This run uses the ASAP7 PDK with modified .lib files. The gates' delay, capacitance and power values were changed, so the results differ from those of the original ASAP7. The other PDK files (.lef, .gds, wire RC) are unchanged.

$ cat config.mk
export PLATFORM = asap7
export DESIGN_NAME = ddr3_init_refresh_seq
export DESIGN_NICKNAME = d
export VERILOG_FILES = /design/src/rtl/ddr3_init_refresh_seq.sv
export SDC_FILE = /design/constraint.sdc
export NUM_CORES = 1
export LEC_CHECK = 0
export ABC_AREA = 1
export BC_NLDM_LIB_FILES = /design/modified/asap7sc7p5t_AO_RVT_FF_nldm_211120.lib /design/modified/asap7sc7p5t_INVBUF_RVT_FF_nldm_220122.lib /design/modified/asap7sc7p5t_OA_RVT_FF_nldm_211120.lib /design/modified/asap7sc7p5t_SIMPLE_RVT_FF_nldm_211120.lib /design/modified/asap7sc7p5t_SEQ_RVT_FF_nldm_220123.lib
export BUFFER_PORTS_ARGS = -buffer_cell BUFx2_ASAP7_75t_R
export CAP_MARGIN = 20
export CORE_ASPECT_RATIO = 0.75
export CORE_MARGIN = 1
export CORE_UTILIZATION = 30
export CORNER = BC
export CTS_BUF_LIST = BUFx2_ASAP7_75t_R
export CTS_CLUSTER_DIAMETER = 50
export DETAILED_ROUTE_END_ITERATION = 10
export PLACE_DENSITY_LB_ADDON = 0.12
export SLEW_MARGIN = 40
export SYNTH_ARGS = -nofsm -noshare
export SYNTH_HDL_FRONTEND = slang
export SYNTH_SLANG_ARGS = --single-unit
$ cat constraint.sdc
# times in ps, capacitances in fF
create_clock -name clk -period 490 [get_ports clk]
set_input_delay 98 -clock clk [delete_from_list [all_inputs] [get_ports clk]]
set_output_delay 98 -clock clk [all_outputs]
set_load 5 [all_outputs]
$ cat src/rtl/ddr3_init_refresh_seq.sv
// ddr3_init_refresh_seq: DDR3 power-up (reset/CKE, MRS2-3-1-0, ZQCL) then credit-based auto-refresh arbitration.
// Defining SELF_REFRESH_EN adds sr_req/sr_active and self-refresh entry/exit states.
module ddr3_init_refresh_seq #(
  parameter int CLK_FREQ_MHZ = 100,
  parameter int T_RESET_US   = 200,
  parameter int T_CKE_US     = 500,
  parameter int T_XPR        = 120,
  parameter int T_MRD        = 4,
  parameter int T_MOD        = 12,
  parameter int T_ZQINIT     = 512,
  parameter int T_RP         = 6,
  parameter int T_RFC        = 88,
  parameter int T_REFI       = 780,
  parameter int ADDR_W       = 14,
  parameter int BA_W         = 3
) (
  input  logic              clk,
  input  logic              rst,
  input  logic [ADDR_W-1:0] mr0,
  input  logic [ADDR_W-1:0] mr1,
  input  logic [ADDR_W-1:0] mr2,
  input  logic [ADDR_W-1:0] mr3,
  output logic              init_done,
  output logic              ref_req,
  input  logic              ref_gnt,
  output logic              ref_busy,
  output logic [3:0]        cmd_csrcw,
  output logic [ADDR_W-1:0] ddr3_addr_out,
  output logic [BA_W-1:0]   ddr3_ba_out,
  output logic              ddr3_cke_out,
  output logic              ddr3_odt_out,
  output logic              ddr3_reset_out,
  output logic              ddr3_ck_oe
`ifdef SELF_REFRESH_EN
  ,
  input  logic              sr_req,
  output logic              sr_active
`endif
);
  typedef enum logic [3:0] {
    RST_HOLD, CKE_WAIT, XPR, MRS2, MRS3, MRS1, MRS0, ZQCL, IDLE, PREA, REF
`ifdef SELF_REFRESH_EN
    , SR_PREA, SRE, SR_ACT, SR_EXIT
`endif
  } state_t;
  localparam logic [3:0] NOP = 4'b0111, MRS = 4'b0000, ZQC = 4'b0110, PRE = 4'b0010, RFC = 4'b0001;
  localparam int DW = CLK_FREQ_MHZ > 1 ? $clog2(CLK_FREQ_MHZ) : 1;
  localparam logic [DW-1:0] DIV_MAX = DW'(CLK_FREQ_MHZ > 1 ? CLK_FREQ_MHZ - 1 : 0);
  // wait limits are N-1 so the next command lands exactly N cycles later; N=0 behaves as 1
  localparam logic [31:0] L_RST  = T_RESET_US > 1 ? 32'(T_RESET_US - 1) : 32'd0;
  localparam logic [31:0] L_CKE  = T_CKE_US > 1 ? 32'(T_CKE_US - 1) : 32'd0;
  localparam logic [31:0] L_XPR  = T_XPR > 1 ? 32'(T_XPR - 1) : 32'd0;
  localparam logic [31:0] L_MRD  = T_MRD > 1 ? 32'(T_MRD - 1) : 32'd0;
  localparam logic [31:0] L_MOD  = T_MOD > 1 ? 32'(T_MOD - 1) : 32'd0;
  localparam logic [31:0] L_ZQ   = T_ZQINIT > 1 ? 32'(T_ZQINIT - 1) : 32'd0;
  localparam logic [31:0] L_RP   = T_RP > 1 ? 32'(T_RP - 1) : 32'd0;
  localparam logic [31:0] L_RFC  = T_RFC > 1 ? 32'(T_RFC - 1) : 32'd0;
  localparam logic [31:0] L_REFI = T_REFI > 1 ? 32'(T_REFI - 1) : 32'd0;
  localparam logic [ADDR_W-1:0] A10 = ADDR_W'(1) << 10;
  state_t state, nxt;
  logic [31:0] cnt, refi;
  logic [DW-1:0] div;
  logic [3:0] credits;
  logic tick, step, run, refi_wrap, add, sub, clr, sr_on, overflow;
  assign tick = div == DIV_MAX;
  assign ref_req = state == IDLE && credits != 4'd0;
  assign ddr3_odt_out = 1'b0;
  assign run = init_done && !sr_on;
  assign refi_wrap = run && refi == L_REFI;
  assign add = refi_wrap;
  assign sub = state == REF && nxt == IDLE;
`ifdef SELF_REFRESH_EN
  localparam logic [31:0] L_SRX = 32'(T_RFC + 9);
  assign sr_active = state == SR_ACT;
  assign sr_on = sr_active;
  assign clr = state == SR_EXIT && nxt == IDLE;
`else
  assign sr_on = 1'b0;
  assign clr = 1'b0;
`endif
  always_comb begin
    nxt = state;
    step = 1'b1;
    cmd_csrcw = NOP;
    ddr3_addr_out = '0;
    ddr3_ba_out = '0;
    ddr3_cke_out = 1'b1;
    ddr3_reset_out = 1'b1;
    ddr3_ck_oe = 1'b1;
    ref_busy = 1'b0;
    case (state)
      RST_HOLD: begin
        {ddr3_cke_out, ddr3_reset_out, ddr3_ck_oe} = 3'b000;
        step = tick;
        if (tick && cnt == L_RST) nxt = CKE_WAIT;
      end
      CKE_WAIT: begin
        ddr3_cke_out = 1'b0;
        step = tick;
        if (tick && cnt == L_CKE) nxt = XPR;
      end
      XPR: if (cnt == L_XPR) nxt = MRS2;
      MRS2: begin
        {cmd_csrcw, ddr3_ba_out, ddr3_addr_out} = {MRS, BA_W'(2), mr2};
        if (cnt == L_MRD) nxt = MRS3;
      end
      MRS3: begin
        {cmd_csrcw, ddr3_ba_out, ddr3_addr_out} = {MRS, BA_W'(3), mr3};
        if (cnt == L_MRD) nxt = MRS1;
      end
      MRS1: begin
        {cmd_csrcw, ddr3_ba_out, ddr3_addr_out} = {MRS, BA_W'(1), mr1};
        if (cnt == L_MRD) nxt = MRS0;
      end
      MRS0: begin
        {cmd_csrcw, ddr3_addr_out} = {MRS, mr0};
        if (cnt == L_MOD) nxt = ZQCL;
      end
      ZQCL: begin
        {cmd_csrcw, ddr3_addr_out} = {ZQC, A10};
        if (cnt == L_ZQ) nxt = IDLE;
      end
      IDLE: begin
        step = 1'b0;
        if (ref_req && ref_gnt) nxt = PREA;
`ifdef SELF_REFRESH_EN
        else if (sr_req) nxt = SR_PREA;
`endif
      end
      PREA: begin
        ref_busy = 1'b1;
        {cmd_csrcw, ddr3_addr_out} = {PRE, A10};
        if (cnt == L_RP) nxt = REF;
      end
      REF: begin
        ref_busy = 1'b1;
        cmd_csrcw = RFC;
        if (cnt == L_RFC) nxt = IDLE;
      end
`ifdef SELF_REFRESH_EN
      SR_PREA: begin
        ref_busy = 1'b1;
        {cmd_csrcw, ddr3_addr_out} = {PRE, A10};
        if (cnt == L_RP) nxt = SRE;
      end
      SRE: begin
        ref_busy = 1'b1;
        cmd_csrcw = RFC;
        ddr3_cke_out = 1'b0;
        nxt = SR_ACT;
      end
      SR_ACT: begin
        ref_busy = 1'b1;
        ddr3_cke_out = 1'b0;
        step = 1'b0;
        if (!sr_req) nxt = SR_EXIT;
      end
      SR_EXIT: begin
        ref_busy = 1'b1;
        if (cnt == L_SRX) nxt = IDLE;
      end
`endif
      default: nxt = RST_HOLD;
    endcase
    // commands occupy only the first cycle of their state; the rest of the wait is NOP
    if (cnt != 32'd0) begin
      cmd_csrcw = NOP;
      ddr3_addr_out = '0;
      ddr3_ba_out = '0;
    end
  end
  always_ff @(posedge clk or negedge rst)
    if (!rst) begin
      state <= RST_HOLD;
      cnt <= '0;
      div <= '0;
      refi <= '0;
      credits <= '0;
      init_done <= 1'b0;
      overflow <= 1'b0;
    end else begin
      state <= nxt;
      cnt <= nxt != state ? '0 : step ? cnt + 32'd1 : cnt;
      div <= tick ? '0 : div + DW'(1);
      refi <= !run ? refi : refi_wrap ? '0 : refi + 32'd1;
      credits <= clr ? '0 : add && !sub && credits != 4'd8 ? credits + 4'd1 : sub && !add ? credits - 4'd1 : credits;
      init_done <= init_done | (state == ZQCL && nxt == IDLE);
      overflow <= overflow | (credits == 4'd8);
    end
  credit_overflow: cover property (@(posedge clk) overflow);
endmodule

$ cat asap7_excerpts/config.mk
# From asap7/config.mk (excerpt)
# The design's config.mk overrides what is set with ?=.
export DONT_USE_CELLS          = *x1p*_ASAP7* *xp*_ASAP7*
export DONT_USE_CELLS          += SDF* ICG*
export PLACE_DENSITY ?= 0.60
export MIN_ROUTING_LAYER       ?= M2
export MIN_CLK_ROUTING_LAYER   ?= M4
export MAX_ROUTING_LAYER       ?= M7
$ cat asap7_excerpts/tech.lef
# From asap7/lef/asap7_tech_1x_201209.lef (excerpt)
LAYER M2
  TYPE ROUTING ;
  DIRECTION HORIZONTAL ;
  WIDTH 0.018 ;
  PITCH 0.045 0.036 ;
END M2
LAYER M3
  TYPE ROUTING ;
  DIRECTION VERTICAL ;
  PITCH 0.036 ;
  WIDTH 0.018 ;
END M3
LAYER M4
  TYPE ROUTING ;
  DIRECTION HORIZONTAL ;
  PITCH 0.048 ;
  WIDTH 0.024 ;
END M4
LAYER M5
  TYPE ROUTING ;
  DIRECTION VERTICAL ;
  PITCH 0.048 ;
  WIDTH 0.024 ;
END M5
LAYER M6
  TYPE ROUTING ;
  DIRECTION HORIZONTAL ;
  PITCH 0.064 ;
  WIDTH 0.032 ;
END M6
LAYER M7
  TYPE ROUTING ;
  DIRECTION VERTICAL ;
  PITCH 0.064 ;
  WIDTH 0.032 ;
  TYPE ROUTING ;
  DIRECTION VERTICAL ;
END M7
# From asap7/lef/asap7sc7p5t_28_R_1x_220121a.lef (excerpt)
SITE asap7sc7p5t
  CLASS CORE ;
  SIZE 0.054 BY 0.270 ;
END asap7sc7p5t
$ cat asap7_excerpts/setRC.tcl
# From asap7/setRC.tcl (excerpt)
# kohm/um and fF/um, for estimates until the routed wires are extracted.
set_layer_rc -layer M2 -resistance 4.62311E-02 -capacitance 1.84542E-01
set_layer_rc -layer M3 -resistance 3.63251E-02 -capacitance 1.53955E-01
set_layer_rc -layer M4 -resistance 2.03083E-02 -capacitance 1.89434E-01
set_layer_rc -layer M5 -resistance 1.93005E-02 -capacitance 1.71593E-01
set_layer_rc -layer M6 -resistance 1.18619E-02 -capacitance 1.76146E-01
set_layer_rc -layer M7 -resistance 1.25311E-02 -capacitance 1.47030E-01
set_wire_rc -signal -resistance 3.23151E-02 -capacitance 1.73323E-01
set_wire_rc -clock -resistance 5.13971E-02 -capacitance 1.44549E-01
$ cat asap7_excerpts/modified/cells.lib
/* modified .lib: these are not the original PDK's values */
/* An excerpt, not the whole library; the values are the modified ones that the flow read. It holds,
   for a selection of cell families, the type with the most total area after synthesis of the first
   run. Some cells of the worst setup path after synthesis of the first run are included. Some of
   that path's arcs have their delay table, with only the index points near the path's slews and
   loads. Of an arc's conditions, only those that set its delay on the path are kept. Further tables
   are examples, with their first few index points only. Units and nominal conditions, the same in
   each file, are given once. Other cells, attributes and tables are omitted. */
/* /design/modified/asap7sc7p5t_AO_RVT_FF_nldm_211120.lib (modified) */
library (asap7sc7p5t_AO_RVT_FF_nldm_211120) {
  delay_model : table_lookup;
  capacitive_load_unit (1,ff);
  leakage_power_unit : "1pW";
  time_unit : "1ps";
  voltage_unit : "1V";
  nom_voltage : 0.77;
  lu_table_template (delay_template_7x7_x1) {
    variable_1 : input_net_transition;
    variable_2 : total_output_net_capacitance;
  }
  cell (AO32x1_ASAP7_75t_R) {
    area : 0.11664;
    leakage_power () {
      value : 164.53;
    }
    pin (Y) {
      direction : output;
      function : "(A1 * A2 * A3) + (B1 * B2)";
      max_capacitance : 46.08;
      timing () {
        related_pin : "A1";
        timing_sense : positive_unate;
        timing_type : combinational;
        cell_rise (delay_template_7x7_x1) {
          index_1 ("5, 10, 20");
          index_2 ("0.72, 1.44, 2.88");
          values ( \
            "29.4571, 34.1582, 42.1663", \
            "31.8357, 36.5264, 44.5484", \
            "36.6177, 41.3003, 49.3349" \
          );
        }
      }
    }
    pin (A1) {
      direction : input;
      capacitance : 0.505899;
      rise_capacitance : 0.50144;
      fall_capacitance : 0.505899;
    }
    pin (A2) {
      direction : input;
      capacitance : 0.427461;
      rise_capacitance : 0.427461;
      fall_capacitance : 0.424413;
    }
    pin (A3) {
      direction : input;
      capacitance : 0.470878;
      rise_capacitance : 0.470878;
      fall_capacitance : 0.467587;
    }
    pin (B1) {
      direction : input;
      capacitance : 0.442177;
      rise_capacitance : 0.441495;
      fall_capacitance : 0.442177;
    }
    pin (B2) {
      direction : input;
      capacitance : 0.403211;
      rise_capacitance : 0.403211;
      fall_capacitance : 0.398539;
    }
  }
}
/* /design/modified/asap7sc7p5t_INVBUF_RVT_FF_nldm_220122.lib (modified) */
library (asap7sc7p5t_INVBUF_RVT_FF_nldm_211120) {
  lu_table_template (delay_template_7x7_x1) {
    variable_1 : input_net_transition;
    variable_2 : total_output_net_capacitance;
  }
  cell (BUFx2_ASAP7_75t_R) {
    area : 0.0729;
    leakage_power () {
      value : 238.321;
    }
    pin (Y) {
      direction : output;
      function : "A";
      max_capacitance : 92.16;
      timing () {
        related_pin : "A";
        timing_sense : positive_unate;
        timing_type : combinational;
        cell_rise (delay_template_7x7_x1) {
          index_1 ("20, 40, 80, 160");
          index_2 ("2.88, 5.76");
          values ( \
            "20.7582, 25.1379", \
            "24.8069, 29.201", \
            "30.0686, 34.5655", \
            "36.8059, 41.5237" \
          );
        }
      }
    }
    pin (A) {
      direction : input;
      capacitance : 0.403929;
      rise_capacitance : 0.403929;
      fall_capacitance : 0.403694;
    }
  }
  cell (INVx1_ASAP7_75t_R) {
    area : 0.04374;
    leakage_power () {
      value : 77.6266;
    }
    pin (Y) {
      direction : output;
      function : "!A";
      max_capacitance : 46.08;
      timing () {
        related_pin : "A";
        timing_sense : negative_unate;
        timing_type : combinational;
        cell_fall (delay_template_7x7_x1) {
          index_1 ("10, 20, 40");
          index_2 ("1.44, 2.88");
          values ( \
            "15.3179, 21.9435", \
            "19.6092, 27.7127", \
            "25.1222, 36.08" \
          );
        }
      }
    }
    pin (A) {
      direction : input;
      capacitance : 0.50595;
      rise_capacitance : 0.505922;
      fall_capacitance : 0.50595;
    }
  }
}
/* /design/modified/asap7sc7p5t_OA_RVT_FF_nldm_211120.lib (modified) */
library (asap7sc7p5t_OA_RVT_FF_nldm_211120) {
  lu_table_template (delay_template_7x7_x1) {
    variable_1 : input_net_transition;
    variable_2 : total_output_net_capacitance;
  }
  cell (OAI21x1_ASAP7_75t_R) {
    area : 0.11664;
    leakage_power () {
      value : 135.53;
    }
    pin (Y) {
      direction : output;
      function : "(!A1 * !A2) + (!B)";
      max_capacitance : 46.08;
      timing () {
        related_pin : "A1";
        timing_sense : negative_unate;
        timing_type : combinational;
        cell_rise (delay_template_7x7_x1) {
          index_1 ("5, 10");
          index_2 ("0.72, 1.44");
          values ( \
            "8.69147, 10.8756", \
            "10.4077, 12.5576" \
          );
        }
      }
    }
    pin (A1) {
      direction : input;
      capacitance : 1.0905;
      rise_capacitance : 1.0905;
      fall_capacitance : 1.07793;
    }
    pin (A2) {
      direction : input;
      capacitance : 0.94945;
      rise_capacitance : 0.948297;
      fall_capacitance : 0.94945;
    }
    pin (B) {
      direction : input;
      capacitance : 1.21342;
      rise_capacitance : 1.21288;
      fall_capacitance : 1.21342;
    }
  }
}
/* /design/modified/asap7sc7p5t_SIMPLE_RVT_FF_nldm_211120.lib (modified) */
library (asap7sc7p5t_SIMPLE_RVT_FF_nldm_250407) {
  lu_table_template (delay_template_7x7) {
    variable_1 : input_net_transition;
    variable_2 : total_output_net_capacitance;
  }
  power_lut_template (power_template_7x7) {
    variable_1 : input_transition_time;
    variable_2 : total_output_net_capacitance;
  }
  cell (AND3x4_ASAP7_75t_R) {
    area : 0.20412;
    cell_leakage_power : 336.91;
    leakage_power () {
      value : 336.91;
    }
    pin (Y) {
      direction : output;
      function : "(A * B * C)";
      max_capacitance : 184.32;
      timing () {
        related_pin : "A";
        timing_sense : positive_unate;
        timing_type : combinational;
        cell_rise (delay_template_7x7) {
          index_1 ("5, 10, 20");
          index_2 ("2.88, 5.76, 11.52");
          values ( \
            "20.23, 23.389, 28.6334", \
            "21.6954, 24.8531, 30.0918", \
            "24.657, 27.8018, 33.0363" \
          );
        }
      }
    }
    pin (A) {
      direction : input;
      capacitance : 0.803092;
      rise_capacitance : 0.80159;
      fall_capacitance : 0.803092;
    }
    pin (B) {
      direction : input;
      capacitance : 0.770125;
      rise_capacitance : 0.770125;
      fall_capacitance : 0.746238;
    }
    pin (C) {
      direction : input;
      capacitance : 0.796381;
      rise_capacitance : 0.796381;
      fall_capacitance : 0.771672;
    }
  }
  cell (FAx1_ASAP7_75t_R) {
    area : 0.20412;
    cell_leakage_power : 218.145;
    leakage_power () {
      value : 218.145;
    }
    pin (CON) {
      direction : output;
      function : "(!A * !B) + (!A * !CI) + (!B * !CI)";
      max_capacitance : 46.08;
      timing () {
        related_pin : "CI";
        timing_sense : negative_unate;
        timing_type : combinational;
        when : "(!A * B)";
        cell_rise (delay_template_7x7) {
          index_1 ("10, 20, 40");
          index_2 ("0.72, 1.44, 2.88");
          values ( \
            "27.8634, 35.17, 49.4299", \
            "33.6262, 40.9001, 55.1747", \
            "43.0803, 51.9254, 67.049" \
          );
        }
      }
    }
    pin (SN) {
      direction : output;
      function : "(A * B * !CI) + (A * !B * CI) + (!A * B * CI) + (!A * !B * !CI)";
      max_capacitance : 46.08;
    }
    pin (A) {
      direction : input;
      capacitance : 1.65506;
      rise_capacitance : 1.65506;
      fall_capacitance : 1.65353;
    }
    pin (B) {
      direction : input;
      capacitance : 1.816;
      rise_capacitance : 1.81336;
      fall_capacitance : 1.816;
    }
    pin (CI) {
      direction : input;
      capacitance : 1.33754;
      rise_capacitance : 1.33572;
      fall_capacitance : 1.33754;
    }
  }
  cell (NAND2x1_ASAP7_75t_R) {
    area : 0.08748;
    cell_leakage_power : 142.394;
    leakage_power () {
      value : 142.394;
    }
    pin (Y) {
      direction : output;
      function : "(!A) + (!B)";
      max_capacitance : 46.08;
      internal_power () {
        related_pin : "B";
        rise_power (power_template_7x7) {
          index_1 ("5, 10");
          index_2 ("0.72, 1.44");
          values ( \
            "0.3082, 0.336963", \
            "0.281097, 0.306051" \
          );
        }
      }
    }
    pin (A) {
      direction : input;
      capacitance : 0.712127;
      rise_capacitance : 0.712127;
      fall_capacitance : 0.689905;
    }
    pin (B) {
      direction : input;
      capacitance : 0.713163;
      rise_capacitance : 0.7121;
      fall_capacitance : 0.713163;
    }
  }
  cell (NAND3x1_ASAP7_75t_R) {
    area : 0.16038;
    pin (Y) {
      direction : output;
      function : "(!A) + (!B) + (!C)";
      max_capacitance : 46.08;
      timing () {
        related_pin : "A";
        timing_sense : negative_unate;
        timing_type : combinational;
        cell_fall (delay_template_7x7) {
          index_1 ("10, 20, 40");
          index_2 ("1.44, 2.88, 5.76");
          values ( \
            "9.3352, 12.6446, 19.1263", \
            "11.3906, 15.5939, 22.4117", \
            "13.7998, 19.3566, 28.0899" \
          );
        }
      }
    }
    pin (A) {
      direction : input;
      capacitance : 0.937649;
      rise_capacitance : 0.934738;
      fall_capacitance : 0.937649;
    }
    pin (B) {
      direction : input;
      capacitance : 0.912094;
      rise_capacitance : 0.912094;
      fall_capacitance : 0.882473;
    }
    pin (C) {
      direction : input;
      capacitance : 0.880051;
      rise_capacitance : 0.880051;
      fall_capacitance : 0.847249;
    }
  }
  cell (NOR2x1_ASAP7_75t_R) {
    area : 0.08748;
    cell_leakage_power : 122.481;
    leakage_power () {
      value : 122.481;
    }
    pin (Y) {
      direction : output;
      function : "(!A * !B)";
      max_capacitance : 46.08;
      timing () {
        related_pin : "B";
        timing_sense : negative_unate;
        timing_type : combinational;
        cell_fall (delay_template_7x7) {
          index_1 ("5, 10, 20");
          index_2 ("0.72, 1.44");
          values ( \
            "6.97515, 9.18146", \
            "8.58343, 10.9775", \
            "10.6605, 13.8261" \
          );
        }
      }
      internal_power () {
        related_pin : "B";
        rise_power (power_template_7x7) {
          index_1 ("5, 10");
          index_2 ("0.72, 1.44");
          values ( \
            "0.740127, 0.757231", \
            "0.72111, 0.735294" \
          );
        }
      }
    }
    pin (A) {
      direction : input;
      capacitance : 0.81708;
      rise_capacitance : 0.789563;
      fall_capacitance : 0.81708;
    }
    pin (B) {
      direction : input;
      capacitance : 0.828143;
      rise_capacitance : 0.828143;
      fall_capacitance : 0.826673;
    }
  }
  cell (OR2x2_ASAP7_75t_R) {
    area : 0.08748;
    cell_leakage_power : 202.918;
    leakage_power () {
      value : 202.918;
    }
    pin (Y) {
      direction : output;
      function : "(A) + (B)";
      max_capacitance : 92.16;
      timing () {
        related_pin : "A";
        timing_sense : positive_unate;
        timing_type : combinational;
        cell_rise (delay_template_7x7) {
          index_1 ("5, 10");
          index_2 ("1.44, 2.88");
          values ( \
            "19.4258, 22.629", \
            "21.5484, 24.7433" \
          );
        }
      }
    }
    pin (A) {
      direction : input;
      capacitance : 0.556895;
      rise_capacitance : 0.544666;
      fall_capacitance : 0.556895;
    }
    pin (B) {
      direction : input;
      capacitance : 0.554881;
      rise_capacitance : 0.554881;
      fall_capacitance : 0.554327;
    }
  }
  cell (TIEHIx1_ASAP7_75t_R) {
    area : 0.04374;
    cell_leakage_power : 1.13295;
    leakage_power () {
      value : 1.13295;
    }
    pin (H) {
      direction : output;
      function : "1";
    }
  }
  cell (XOR2x2_ASAP7_75t_R) {
    area : 0.16038;
    cell_leakage_power : 212.922;
    leakage_power () {
      value : 212.922;
    }
    pin (Y) {
      direction : output;
      function : "(A * !B) + (!A * B)";
      max_capacitance : 92.16;
      timing () {
        related_pin : "A";
        timing_sense : non_unate;
        timing_type : combinational;
        cell_rise (delay_template_7x7) {
          index_1 ("10, 20");
          index_2 ("1.44, 2.88");
          values ( \
            "34.4473, 38.0781", \
            "38.0255, 41.6593" \
          );
        }
      }
    }
    pin (A) {
      direction : input;
      capacitance : 0.68712;
      rise_capacitance : 0.633916;
      fall_capacitance : 0.68712;
    }
    pin (B) {
      direction : input;
      capacitance : 0.746401;
      rise_capacitance : 0.746401;
      fall_capacitance : 0.741888;
    }
  }
}
/* /design/modified/asap7sc7p5t_SEQ_RVT_FF_nldm_220123.lib (modified) */
library (asap7sc7p5t_SEQ_RVT_FF_nldm_220123) {
  lu_table_template (delay_template_7x7) {
    variable_1 : input_net_transition;
    variable_2 : total_output_net_capacitance;
  }
  power_lut_template (passive_power_template_7x1) {
    variable_1 : input_transition_time;
  }
  cell (DFFASRHQNx1_ASAP7_75t_R) {
    area : 0.37908;
    leakage_power () {
      value : 276.473;
    }
    pin (QN) {
      direction : output;
      function : "IQN";
      max_capacitance : 46.08;
      timing () {
        related_pin : "CLK";
        timing_sense : non_unate;
        timing_type : rising_edge;
        cell_fall (delay_template_7x7) {
          index_1 ("5, 10");
          index_2 ("2.88, 5.76, 11.52");
          values ( \
            "80.8889, 97.5545, 124.431", \
            "83.5495, 100.21, 127.086" \
          );
        }
      }
    }
    pin (CLK) {
      direction : input;
      capacitance : 0.407553;
      rise_capacitance : 0.407553;
      fall_capacitance : 0.407396;
      internal_power () {
        when : "(!D * !RESETN * !SETN * !QN)";
        rise_power (passive_power_template_7x1) {
          index_1 ("5, 10, 20");
          values ( \
            "0.418125, 0.412075, 0.406215" \
          );
        }
      }
    }
    pin (D) {
      direction : input;
      capacitance : 0.504977;
      rise_capacitance : 0.504977;
      fall_capacitance : 0.502614;
    }
    pin (RESETN) {
      direction : input;
      capacitance : 0.650356;
      rise_capacitance : 0.650356;
      fall_capacitance : 0.648245;
    }
    pin (SETN) {
      direction : input;
      capacitance : 0.943213;
      rise_capacitance : 0.941309;
      fall_capacitance : 0.943213;
    }
    ff (IQN,IQNN) {
      clear : "!SETN";
      clocked_on : "CLK";
      next_state : "!D";
      preset : "!RESETN";
    }
  }
}
Results with the modified .lib:
* Use of the excerpt's cells after synthesis of the first run
Cells by type:
- DFFASRHQNx1 | count 80, area of all instances 30.326 um^2
- NAND2x1 | count 96, area of all instances 8.398 um^2
- NOR2x1 | count 72, area of all instances 6.299 um^2
- AND3x4 | count 20, area of all instances 4.082 um^2
- XOR2x2 | count 25, area of all instances 4.010 um^2
- NAND3x1 | count 22, area of all instances 3.528 um^2
- INVx1 | count 76, area of all instances 3.324 um^2
- AO32x1 | count 26, area of all instances 3.033 um^2
- OAI21x1 | count 20, area of all instances 2.333 um^2
- BUFx2 | count 15, area of all instances 1.094 um^2
- OR2x2 | count 7, area of all instances 0.612 um^2
- FAx1 | count 1, area of all instances 0.204 um^2
- TIEHIx1 | count 1, area of all instances 0.044 um^2
- types not in the excerpt (26) | count 196, area of all instances 20.674 um^2
- total | count 657, area of all instances 87.961 um^2

* Slew, load and delay along the worst setup path after synthesis of the first run
Ideal clock, no wire load.
Start of the path: path type reg-to-reg, launch clock arrival 0.0 ps
Arcs:
- DFFASRHQNx1 | arc CLK->QN, edges rise->fall, input slew 0.0 ps, output load 3.02 fF, arc delay 79.0 ps
- NAND2x1 | arc A->Y, edges fall->rise, input slew 47.6 ps, output load 1.53 fF, arc delay 24.0 ps
- NOR2x2 | arc A->Y, edges rise->fall, input slew 26.4 ps, output load 2.48 fF, arc delay 16.4 ps
- NAND2x1 | arc A->Y, edges fall->rise, input slew 17.9 ps, output load 2.65 fF, arc delay 19.6 ps
- NOR2x2 | arc B->Y, edges rise->fall, input slew 25.4 ps, output load 2.18 fF, arc delay 13.3 ps
- NAND2x2 | arc B->Y, edges fall->rise, input slew 14.7 ps, output load 2.41 fF, arc delay 12.0 ps
- NOR2x1 | arc B->Y, edges rise->fall, input slew 16.2 ps, output load 1.43 fF, arc delay 12.7 ps
- NAND2x1 | arc B->Y, edges fall->rise, input slew 18.6 ps, output load 1.65 fF, arc delay 14.8 ps
- NAND3x1 | arc A->Y, edges rise->fall, input slew 18.6 ps, output load 2.63 fF, arc delay 14.5 ps
- NOR3x1 | arc B->Y, edges fall->rise, input slew 21.1 ps, output load 3.70 fF, arc delay 24.1 ps
- NOR2x2 | arc B->Y, edges rise->fall, input slew 34.7 ps, output load 2.28 fF, arc delay 15.1 ps
- FAx1 | arc CI->CON, edges fall->rise, input slew 20.1 ps, output load 0.40 fF, arc delay 30.5 ps
- BUFx2 | arc A->Y, edges rise->rise, input slew 58.3 ps, output load 4.16 fF, arc delay 29.2 ps
- INVx1 | arc A->Y, edges rise->fall, input slew 17.8 ps, output load 1.73 fF, arc delay 20.2 ps
- NAND3x1 | arc B->Y, edges fall->rise, input slew 24.7 ps, output load 0.71 fF, arc delay 16.9 ps
- NAND2x1 | arc A->Y, edges rise->fall, input slew 22.9 ps, output load 0.69 fF, arc delay 8.7 ps
- XOR2x2 | arc A->Y, edges fall->rise, input slew 10.1 ps, output load 0.50 fF, arc delay 32.1 ps
At the end point: arrival 383.3 ps, data required time 464.2 ps, path slack 80.9 ps

Results with the modified .lib:
==> metrics.md, run 1 <==
| Metric | Value |
|---|---|
| Commonest non-fill, non-tap cell in the layout | `NAND2x1` |
| Avg Inst Size Synth | `0.134 um2` |
| Total power after layout | `303 uW` |
| H-tree levels | `3` |
| M4 Wirelength | `153 um` |
| Starting density of the core | `30.6%` |
| Power density over the cells | `2960 nW/um2` |
| CP delay by family, top | `simple AND/OR/NAND/NOR gates` |
| Combinational Power Share | `8.3%` |
| Max stage delay on crit path | `99 ps` |
| Setup TNS | `0 ps` |
| Wire per inst | `2.05 um` |
| Mapped Cells | `657` |
| Clk buf depth | `2` |
| Synth top area share | `34.5%` |
| Area Growth Syn to Fin | `16.1%` |
| Buf/Inv on CP | `2` |
| Total gr overflow | `0` |
| Rel. slew slack | `60.8%` |
| Status | `complete, no violations` |
| FFs w/ async S/R, synth | `100%` |
| P_int | `216 uW` |
| Critical path cell sequence | `NAND2x1, NOR2x1, NAND2x2, NOR2x2, NAND2x2, OR5x1, NOR2x2, BUFx3, OA21x2, BUFx2` |
| Sequential Power Share | `55.8%` |
| Clock transition at path regs | `28 ps` |
| Number of DRC markers in iteration 0 | `97` |
| Register-to-Register Path Depth | `13` |
| Largest net degree at the start of global routing | `33` |
| Final GP Congestion | `0.565` |
| DIE WIDTH | `21.8 um` |
| Clock sinks | `80` |
| Synth Flop Type | `DFFASRHQNx1` |
| Antenna diodes | `0` |
| Most frequent cells in the layout | `NAND2x1 (96), BUFx2 (92), DFFASRHQNx1 (80), TIEHIx1 (80), INVx1 (76)` |
| Max-cap violation count | `0` |
| Worst skew pair latency | `50 ps` |
| Core region area | `287 um2` |
| Seq/Total Area, Yosys | `34.5%` |
| Share of cells above drive strength 1 | `33.1%` |
| Port buffer count | `83` |
| WP data required | `392 ps` |
| Post-detail-place hpwl | `1.53 mm` |
| Worst path slowest cell | `DFFASRHQNx1` |
| Synth warn | `1` |
| LEAKAGE | `117 nW` |
| Via count | `6177` |
| Setup slack, reg-to-reg | `48 ps` |
| Overall Global Routing Usage | `6.42%` |
| Tmin final | `469 ps` |
| Fin crit share | `95.7%` |
| Antenna Nets Post-Route | `0` |
| Peak VDD IR | `0.877 mV` |
| Vias in the first global route | `5640` |
| Hold Fails Final Rpt | `0` |
| Cts bufs inserted | `9` |
| Dominant cell type by area after synthesis | `DFFASRHQNx1` |
| Vias/cell | `6.56` |
| Worst-Margin Slew | `125 ps` |
| DRT M2 WL | `994 um` |
| Synthesis-stage register bit count | `80` |
| Worst Path Max Fanout | `8` |
| RR Startpoint | `state[1]` |
| WS Path Type | `reg -> out` |
| Fillers | `1400` |
| Row count | `54` |
| Routed wire length | `1.93 mm` |
| Final setup vio count | `0` |
| Final #Nets | `891` |
| Worst Path Arrival | `371 ps` |
| Distinct cells, synth | `39` |
| Net switching power | `86.3 uW` |
| RSZ-0062 raised after global routing | `false` |
| Maximum clock rate | `2.13 GHz` |
| # IOs | `87` |
| CTS tree | `done` |
| Final slew viol count | `0` |
| Mapped Area | `88.0 um2` |
| Largest cells by area after synthesis | `DFFASRHQNx1 (34%), NAND2x1 (9.5%), NOR2x1 (7.2%), AND3x4 (4.6%), XOR2x2 (4.6%)` |
| Residual DRC | `0` |
| Nature of the critical path endpoint | `output port` |
| WL M3 | `760 um` |
| Hold buffers post-CTS | `0` |
| Clock Tree Root | `BUFx2` |
| Max Clock Skew | `5.51 ps` |
| Switching Fraction | `28.5%` |
| Worst Hold Class | `in -> async` |
| Die area | `366 um2` |
| Power share of the clock group | `35.9%` |
| Die H | `16.8 um` |
| Pre-Repair DR Iteration Count | `3` |
| First-pass GRT wire length | `3.02 mm` |
| Reg2reg end | `credits[2]` |
| Worst setup SP type | `register` |
metrics by stage:
stage / setup WS [ps] / hold WS, ps / utilization, % / area (um2) / cells
floorplan: 80.9 / 63.9 / - / 91.5 / 738
global placement: 60.4 / 67.5 / 34.6 / 99.4 / 914
detailed placement: 54.6 / 66.9 / 34.8 / 100 / 916
CTS: 1.39 / 32.0 / 35.2 / 101 / 932
global route: 0.274 / 27.0 / 35.5 / 102 / 941
finish: 20.9 / 35.2 / 35.5 / 102 / 941
layer usage:
| metal | share of wire [%] | up-vias | GRT usage [%] |
|---|---|---|---|
| M1 | - | 2416 | - |
| M2 | 52 | 3455 | 18.4 |
| M3 | 39 | 292 | 10.3 |
| M4 | 7.9 | 14 | 1.59 |
| M5 | 1.1 | 0 | 1.24 |
| M6 | 0 | 0 | 0 |
| M7 | 0 | - | 0 |
worst register-to-register path: cells and delay by family (launching register included):
| kind | cells | stage delay (ps) |
|---|---|---|
| buffers and inverters | 3 | 96 |
| xor gates and xnor gates | 1 | 33 |
| adders and majority gates | 1 | 40 |
| and+or+nand+nor | 8 | 157 |
| DFF | 1 | 98 |
state kept, by name, summed over array words and instances (netlist names):
register and flops:
cnt 32, state 4, credits 4, init_done 1, div 7, refi 32
layout make-up:
cell class	instances	area [um2]	area share, %
inverter	89	4.14	4.05
timing repair buffer	105	8.44	8.27
tap	108	3.15	3.08
sequential	80	30.3	29.7
multi-input combinational	463	51.5	50.4
tie	83	3.63	3.56
clock inverter	4	0.306	0.300
clock buffer	9	0.656	0.642
Yosys cell counts, drive strengths merged (7+ instances only):
cell type and instances:
BUF 23, AND3 55, OR2 7, AND2 36, XOR2 25, AO32 26
DFFASRHQN 80, AND5 9, OAI21 20, OA21 20, AND4 16, NAND2 110
INV 89, NOR2 87, NAND3 23
logic make-up after synthesis:
group           Yosys count  synth area share [%]
simple gates            358                  43.5
buf+inv                 112                  6.98
flops                    80                  34.5
compound gates           78                  9.95
xor+xnor                 26                  4.74
other cells               2                0.0995
fa+ha+maj                 1                 0.232
worst max-delay path by stage:
| stage | start | endpoint | cells after the start |
|---|---|---|---|
| 6_report | cnt[21] | ddr3_addr_out[2] | 10 |
| 5_1_grt | cnt[6] | ddr3_addr_out[5] | 9 |
| 4_1_cts | cnt[16] | ddr3_addr_out[0] | 10 |
| 2_1_floorplan | cnt[28] | credits[2] | 16 |
| 3_3_place_gp | state[0] | credits[2] | 13 |
| 3_5_place_dp | cnt[17] | credits[2] | 15 |
power groups by stage:
stage / combinational [mW] / sequential, mW / clock (mW)
floorplan: 0.00619 / 0.175 / 0
global placement: 0.0222 / 0.175 / 0
detailed placement: 0.0250 / 0.175 / 0
CTS: 0.0251 / 0.169 / 0.115
global route: 0.0268 / 0.169 / 0.122
finish: 0.0252 / 0.169 / 0.109
what timing repair did:
item / in CTS / in global routing
setup buffers: 3 / 9
gates resized for setup: 0 / 1
setup endpoints to repair: 7 / 9
Power figures use the tool's default switching activity.
==> inputs of run 2 (changes only) <==
--- a/config.mk
+++ b/config.mk
@@ -16,7 +16,6 @@
 export CTS_BUF_LIST = BUFx2_ASAP7_75t_R
 export CTS_CLUSTER_DIAMETER = 50
 export DETAILED_ROUTE_END_ITERATION = 10
-export PLACE_DENSITY_LB_ADDON = 0.12
 export SLEW_MARGIN = 40
 export SYNTH_ARGS = -nofsm -noshare
 export SYNTH_HDL_FRONTEND = slang
Results with the modified .lib:
==> run 2 against run 1 <==
Design area up 0.57%. Highest routed layer unchanged. Largest cell class unchanged. Sequential power about the same. Register-to-register slack gained 3 ps. Non-clock buffer count up 4. Critical path type unchanged.
==> metrics.md, run 2 (synthesis gave the netlist of run 1 again) <==
| Metric | Value |
|---|---|
| Routed wire length | `1.77 mm (was 1.93 mm)` |
| Layout Cells excl Fill | `948 (was 941)` |
| Reg2reg end | `credits[2] (unchanged)` |
| Starting density of the core | `30.6% (unchanged)` |
| Area Growth Syn to Fin | `16.8% (was 16.1%)` |
| CTS tree | `done (unchanged)` |
| Regs by FF count | `cnt: 32 flops, refi: 32 flops, div: 7 flops (unchanged)` |
| Peak VDD IR | `1.11 mV (was 0.877 mV)` |
| WS Path Type | `reg -> out (unchanged)` |
| Pre-Repair DR Iteration Count | `4 (was 3)` |
| Wire per inst | `1.87 um (was 2.05 um)` |
| Row count | `54 (unchanged)` |
| Total gr overflow | `0 (unchanged)` |
| Status | `complete, no violations (unchanged)` |
| Antenna Nets Post-Route | `0 (unchanged)` |
| Design Area, Final | `103 um2 (was 102 um2)` |
| Tmin final | `466 ps (was 469 ps)` |
| Vias in the first global route | `5547 (was 5640)` |
| Cell Area, Placed | `99.6 um2 (was 100 um2)` |
| Nature of the critical path endpoint | `output port (unchanged)` |
| Hold Fails Final Rpt | `0 (unchanged)` |
| Final slew viol count | `0 (unchanged)` |
| Max Clock Skew | `6.03 ps (was 5.51 ps)` |
| Largest net degree at the start of global routing | `58 (was 33)` |
| Final #Nets | `895 (was 891)` |
| WL M3 | `715 um (was 760 um)` |
| Vias/cell | `6.61 (was 6.56)` |
| Via count | `6266 (was 6177)` |
| DIE WIDTH | `21.8 um (unchanged)` |
| RSZ-0062 raised after global routing | `false (unchanged)` |
| Die area | `366 um2 (unchanged)` |
| Die H | `16.8 um (unchanged)` |
| Placed cells | `916 (unchanged)` |
| Setup slack, reg-to-reg | `51 ps (was 48 ps)` |
| Core region area | `287 um2 (unchanged)` |
| RR Startpoint | `state[1] (unchanged)` |
| Clock transition at path regs | `27 ps (was 28 ps)` |
| Clock Tree Root | `BUFx2 (unchanged)` |
| # IOs | `87 (unchanged)` |
| Clk buf depth | `2 (unchanged)` |
| Power density over the cells | `3060 nW/um2 (was 2960 nW/um2)` |
| Cts bufs inserted | `9 (unchanged)` |
| Setup TNS | `0 ps (unchanged)` |
| Antenna diodes | `0 (unchanged)` |
| Commonest non-fill, non-tap cell in the layout | `NAND2x1 (unchanged)` |
| Residual DRC | `0 (unchanged)` |
| First-pass GRT wire length | `2.83 mm (was 3.02 mm)` |
| Final setup vio count | `0 (unchanged)` |
| LEAKAGE | `119 nW (was 117 nW)` |
| Max stage delay on crit path | `100 ps (was 99 ps)` |
| Post-detail-place hpwl | `1.36 mm (was 1.53 mm)` |
| H-tree levels | `3 (unchanged)` |
| Number of DRC markers in iteration 0 | `136 (was 97)` |
| Final GP Congestion | `0.544 (was 0.565)` |
| WP data required | `392 ps (about the same)` |
| Maximum clock rate | `2.15 GHz (was 2.13 GHz)` |
| Most frequent cells in the layout | `NAND2x1 (96), BUFx2 (92), DFFASRHQNx1 (80), TIEHIx1 (80), INVx1 (76) (unchanged)` |
| DRT M2 WL | `855 um (was 994 um)` |
| Fin crit share | `95.1% (was 95.7%)` |
| Worst Hold Class | `in -> async (unchanged)` |
| Max-cap violation count | `0 (unchanged)` |
| Critical path cell sequence | `NAND2x1, NOR2x1, NAND2x2, NOR2x2, NAND2x2, OR5x1, NOR2x2, INVx2, NOR2x1, BUFx2 (was NAND2x1, NOR2x1, NAND2x2, NOR2x2, NAND2x2, OR5x1, NOR2x2, BUFx3, OA21x2, BUFx2)` |
| Overall Global Routing Usage | `5.93% (was 6.42%)` |
| Port buffer count | `83 (unchanged)` |
| M4 Wirelength | `184 um (was 153 um)` |
| Total power after layout | `314 uW (was 303 uW)` |
| Register-to-Register Path Depth | `14 (was 13)` |
| Worst Path Max Fanout | `14 (was 8)` |
| Clock sinks | `80 (unchanged)` |
| Worst path slowest cell | `DFFASRHQNx1 (unchanged)` |
| Worst skew pair latency | `51 ps (was 50 ps)` |
| Share of cells above drive strength 1 | `33.7% (was 33.1%)` |
| Worst Hold Slack | `34.6 ps (was 35.2 ps)` |
| Worst Path Arrival | `368 ps (was 371 ps)` |
| Worst-Margin Slew | `126 ps (was 125 ps)` |
| Fillers | `1386 (was 1400)` |
| Worst setup SP type | `register (unchanged)` |
| Rel. slew slack | `60.6% (was 60.8%)` |
run 2: cell type report:
class	instances	area, um2	area share [%]
clock buffers	9	0.656	0.639
repair buffers	109	8.73	8.50
multi-input cells	463	51.5	50.1
tie cells	83	3.63	3.53
inverters	89	4.14	4.03
well taps	108	3.15	3.07
flip-flops and latches	80	30.3	29.5
clock inverters	7	0.598	0.582
run 2: layer usage:
metal  part of all wire (%)  up-vias  GRT usage, %
M1                        -     2427             -
M2                       48     3496          16.4
M3                       40      322          9.76
M4                       10       21          1.92
M5                      1.1        0          1.06
M6                        0        0             0
M7                        0        -             0
run 2: per-stage QoR:
stage | setup slack, ps | util (%)
detailed placement | 60.5 | 34.7
global route | 0.140 | 35.7
floorplan | 80.9 | -
global placement | 62.7 | 34.7
finish | 23.9 | 35.7
CTS | 9.87 | 35.1
run 2: how the worst max path moves through the flow:
| stage | endpoint | slack (ps) | startpoint | depth (start not counted) |
|---|---|---|---|---|
| floorplan | credits[2] | 81 | cnt[28] | 16 |
| global placement | ddr3_addr_out[10] | 63 | cnt[28] | 10 |
| detailed placement | credits[2] | 61 | state[1] | 14 |
| CTS | ddr3_addr_out[10] | 10 | cnt[28] | 10 |
| global route | ddr3_addr_out[10] | 0.1 | cnt[27] | 10 |
| finish | ddr3_addr_out[10] | 24 | cnt[21] | 10 |
run 2: worst max-delay path: cells and delay by family, from the launching register on:
family	cells	cell delay [ps]
buf+inv	2	40
flops	1	100
simple gates	8	174
run 2: what timing repair did:
| item | in CTS | in global routing |
|---|---|---|
| resized for setup | 1 | 0 |
| setup buffers | 1 | 13 |
| hold buffers | 0 | 0 |
| setup endpoints to repair | 2 | 7 |
run 2: report_power, final:
part,total (mW),internal (mW),leakage [nW],switching (mW)
registers,0.169,0.169,11.7,0
logic,0.0249,0.0123,105,0.0125
clock network,0.120,0.0390,2.12,0.0812
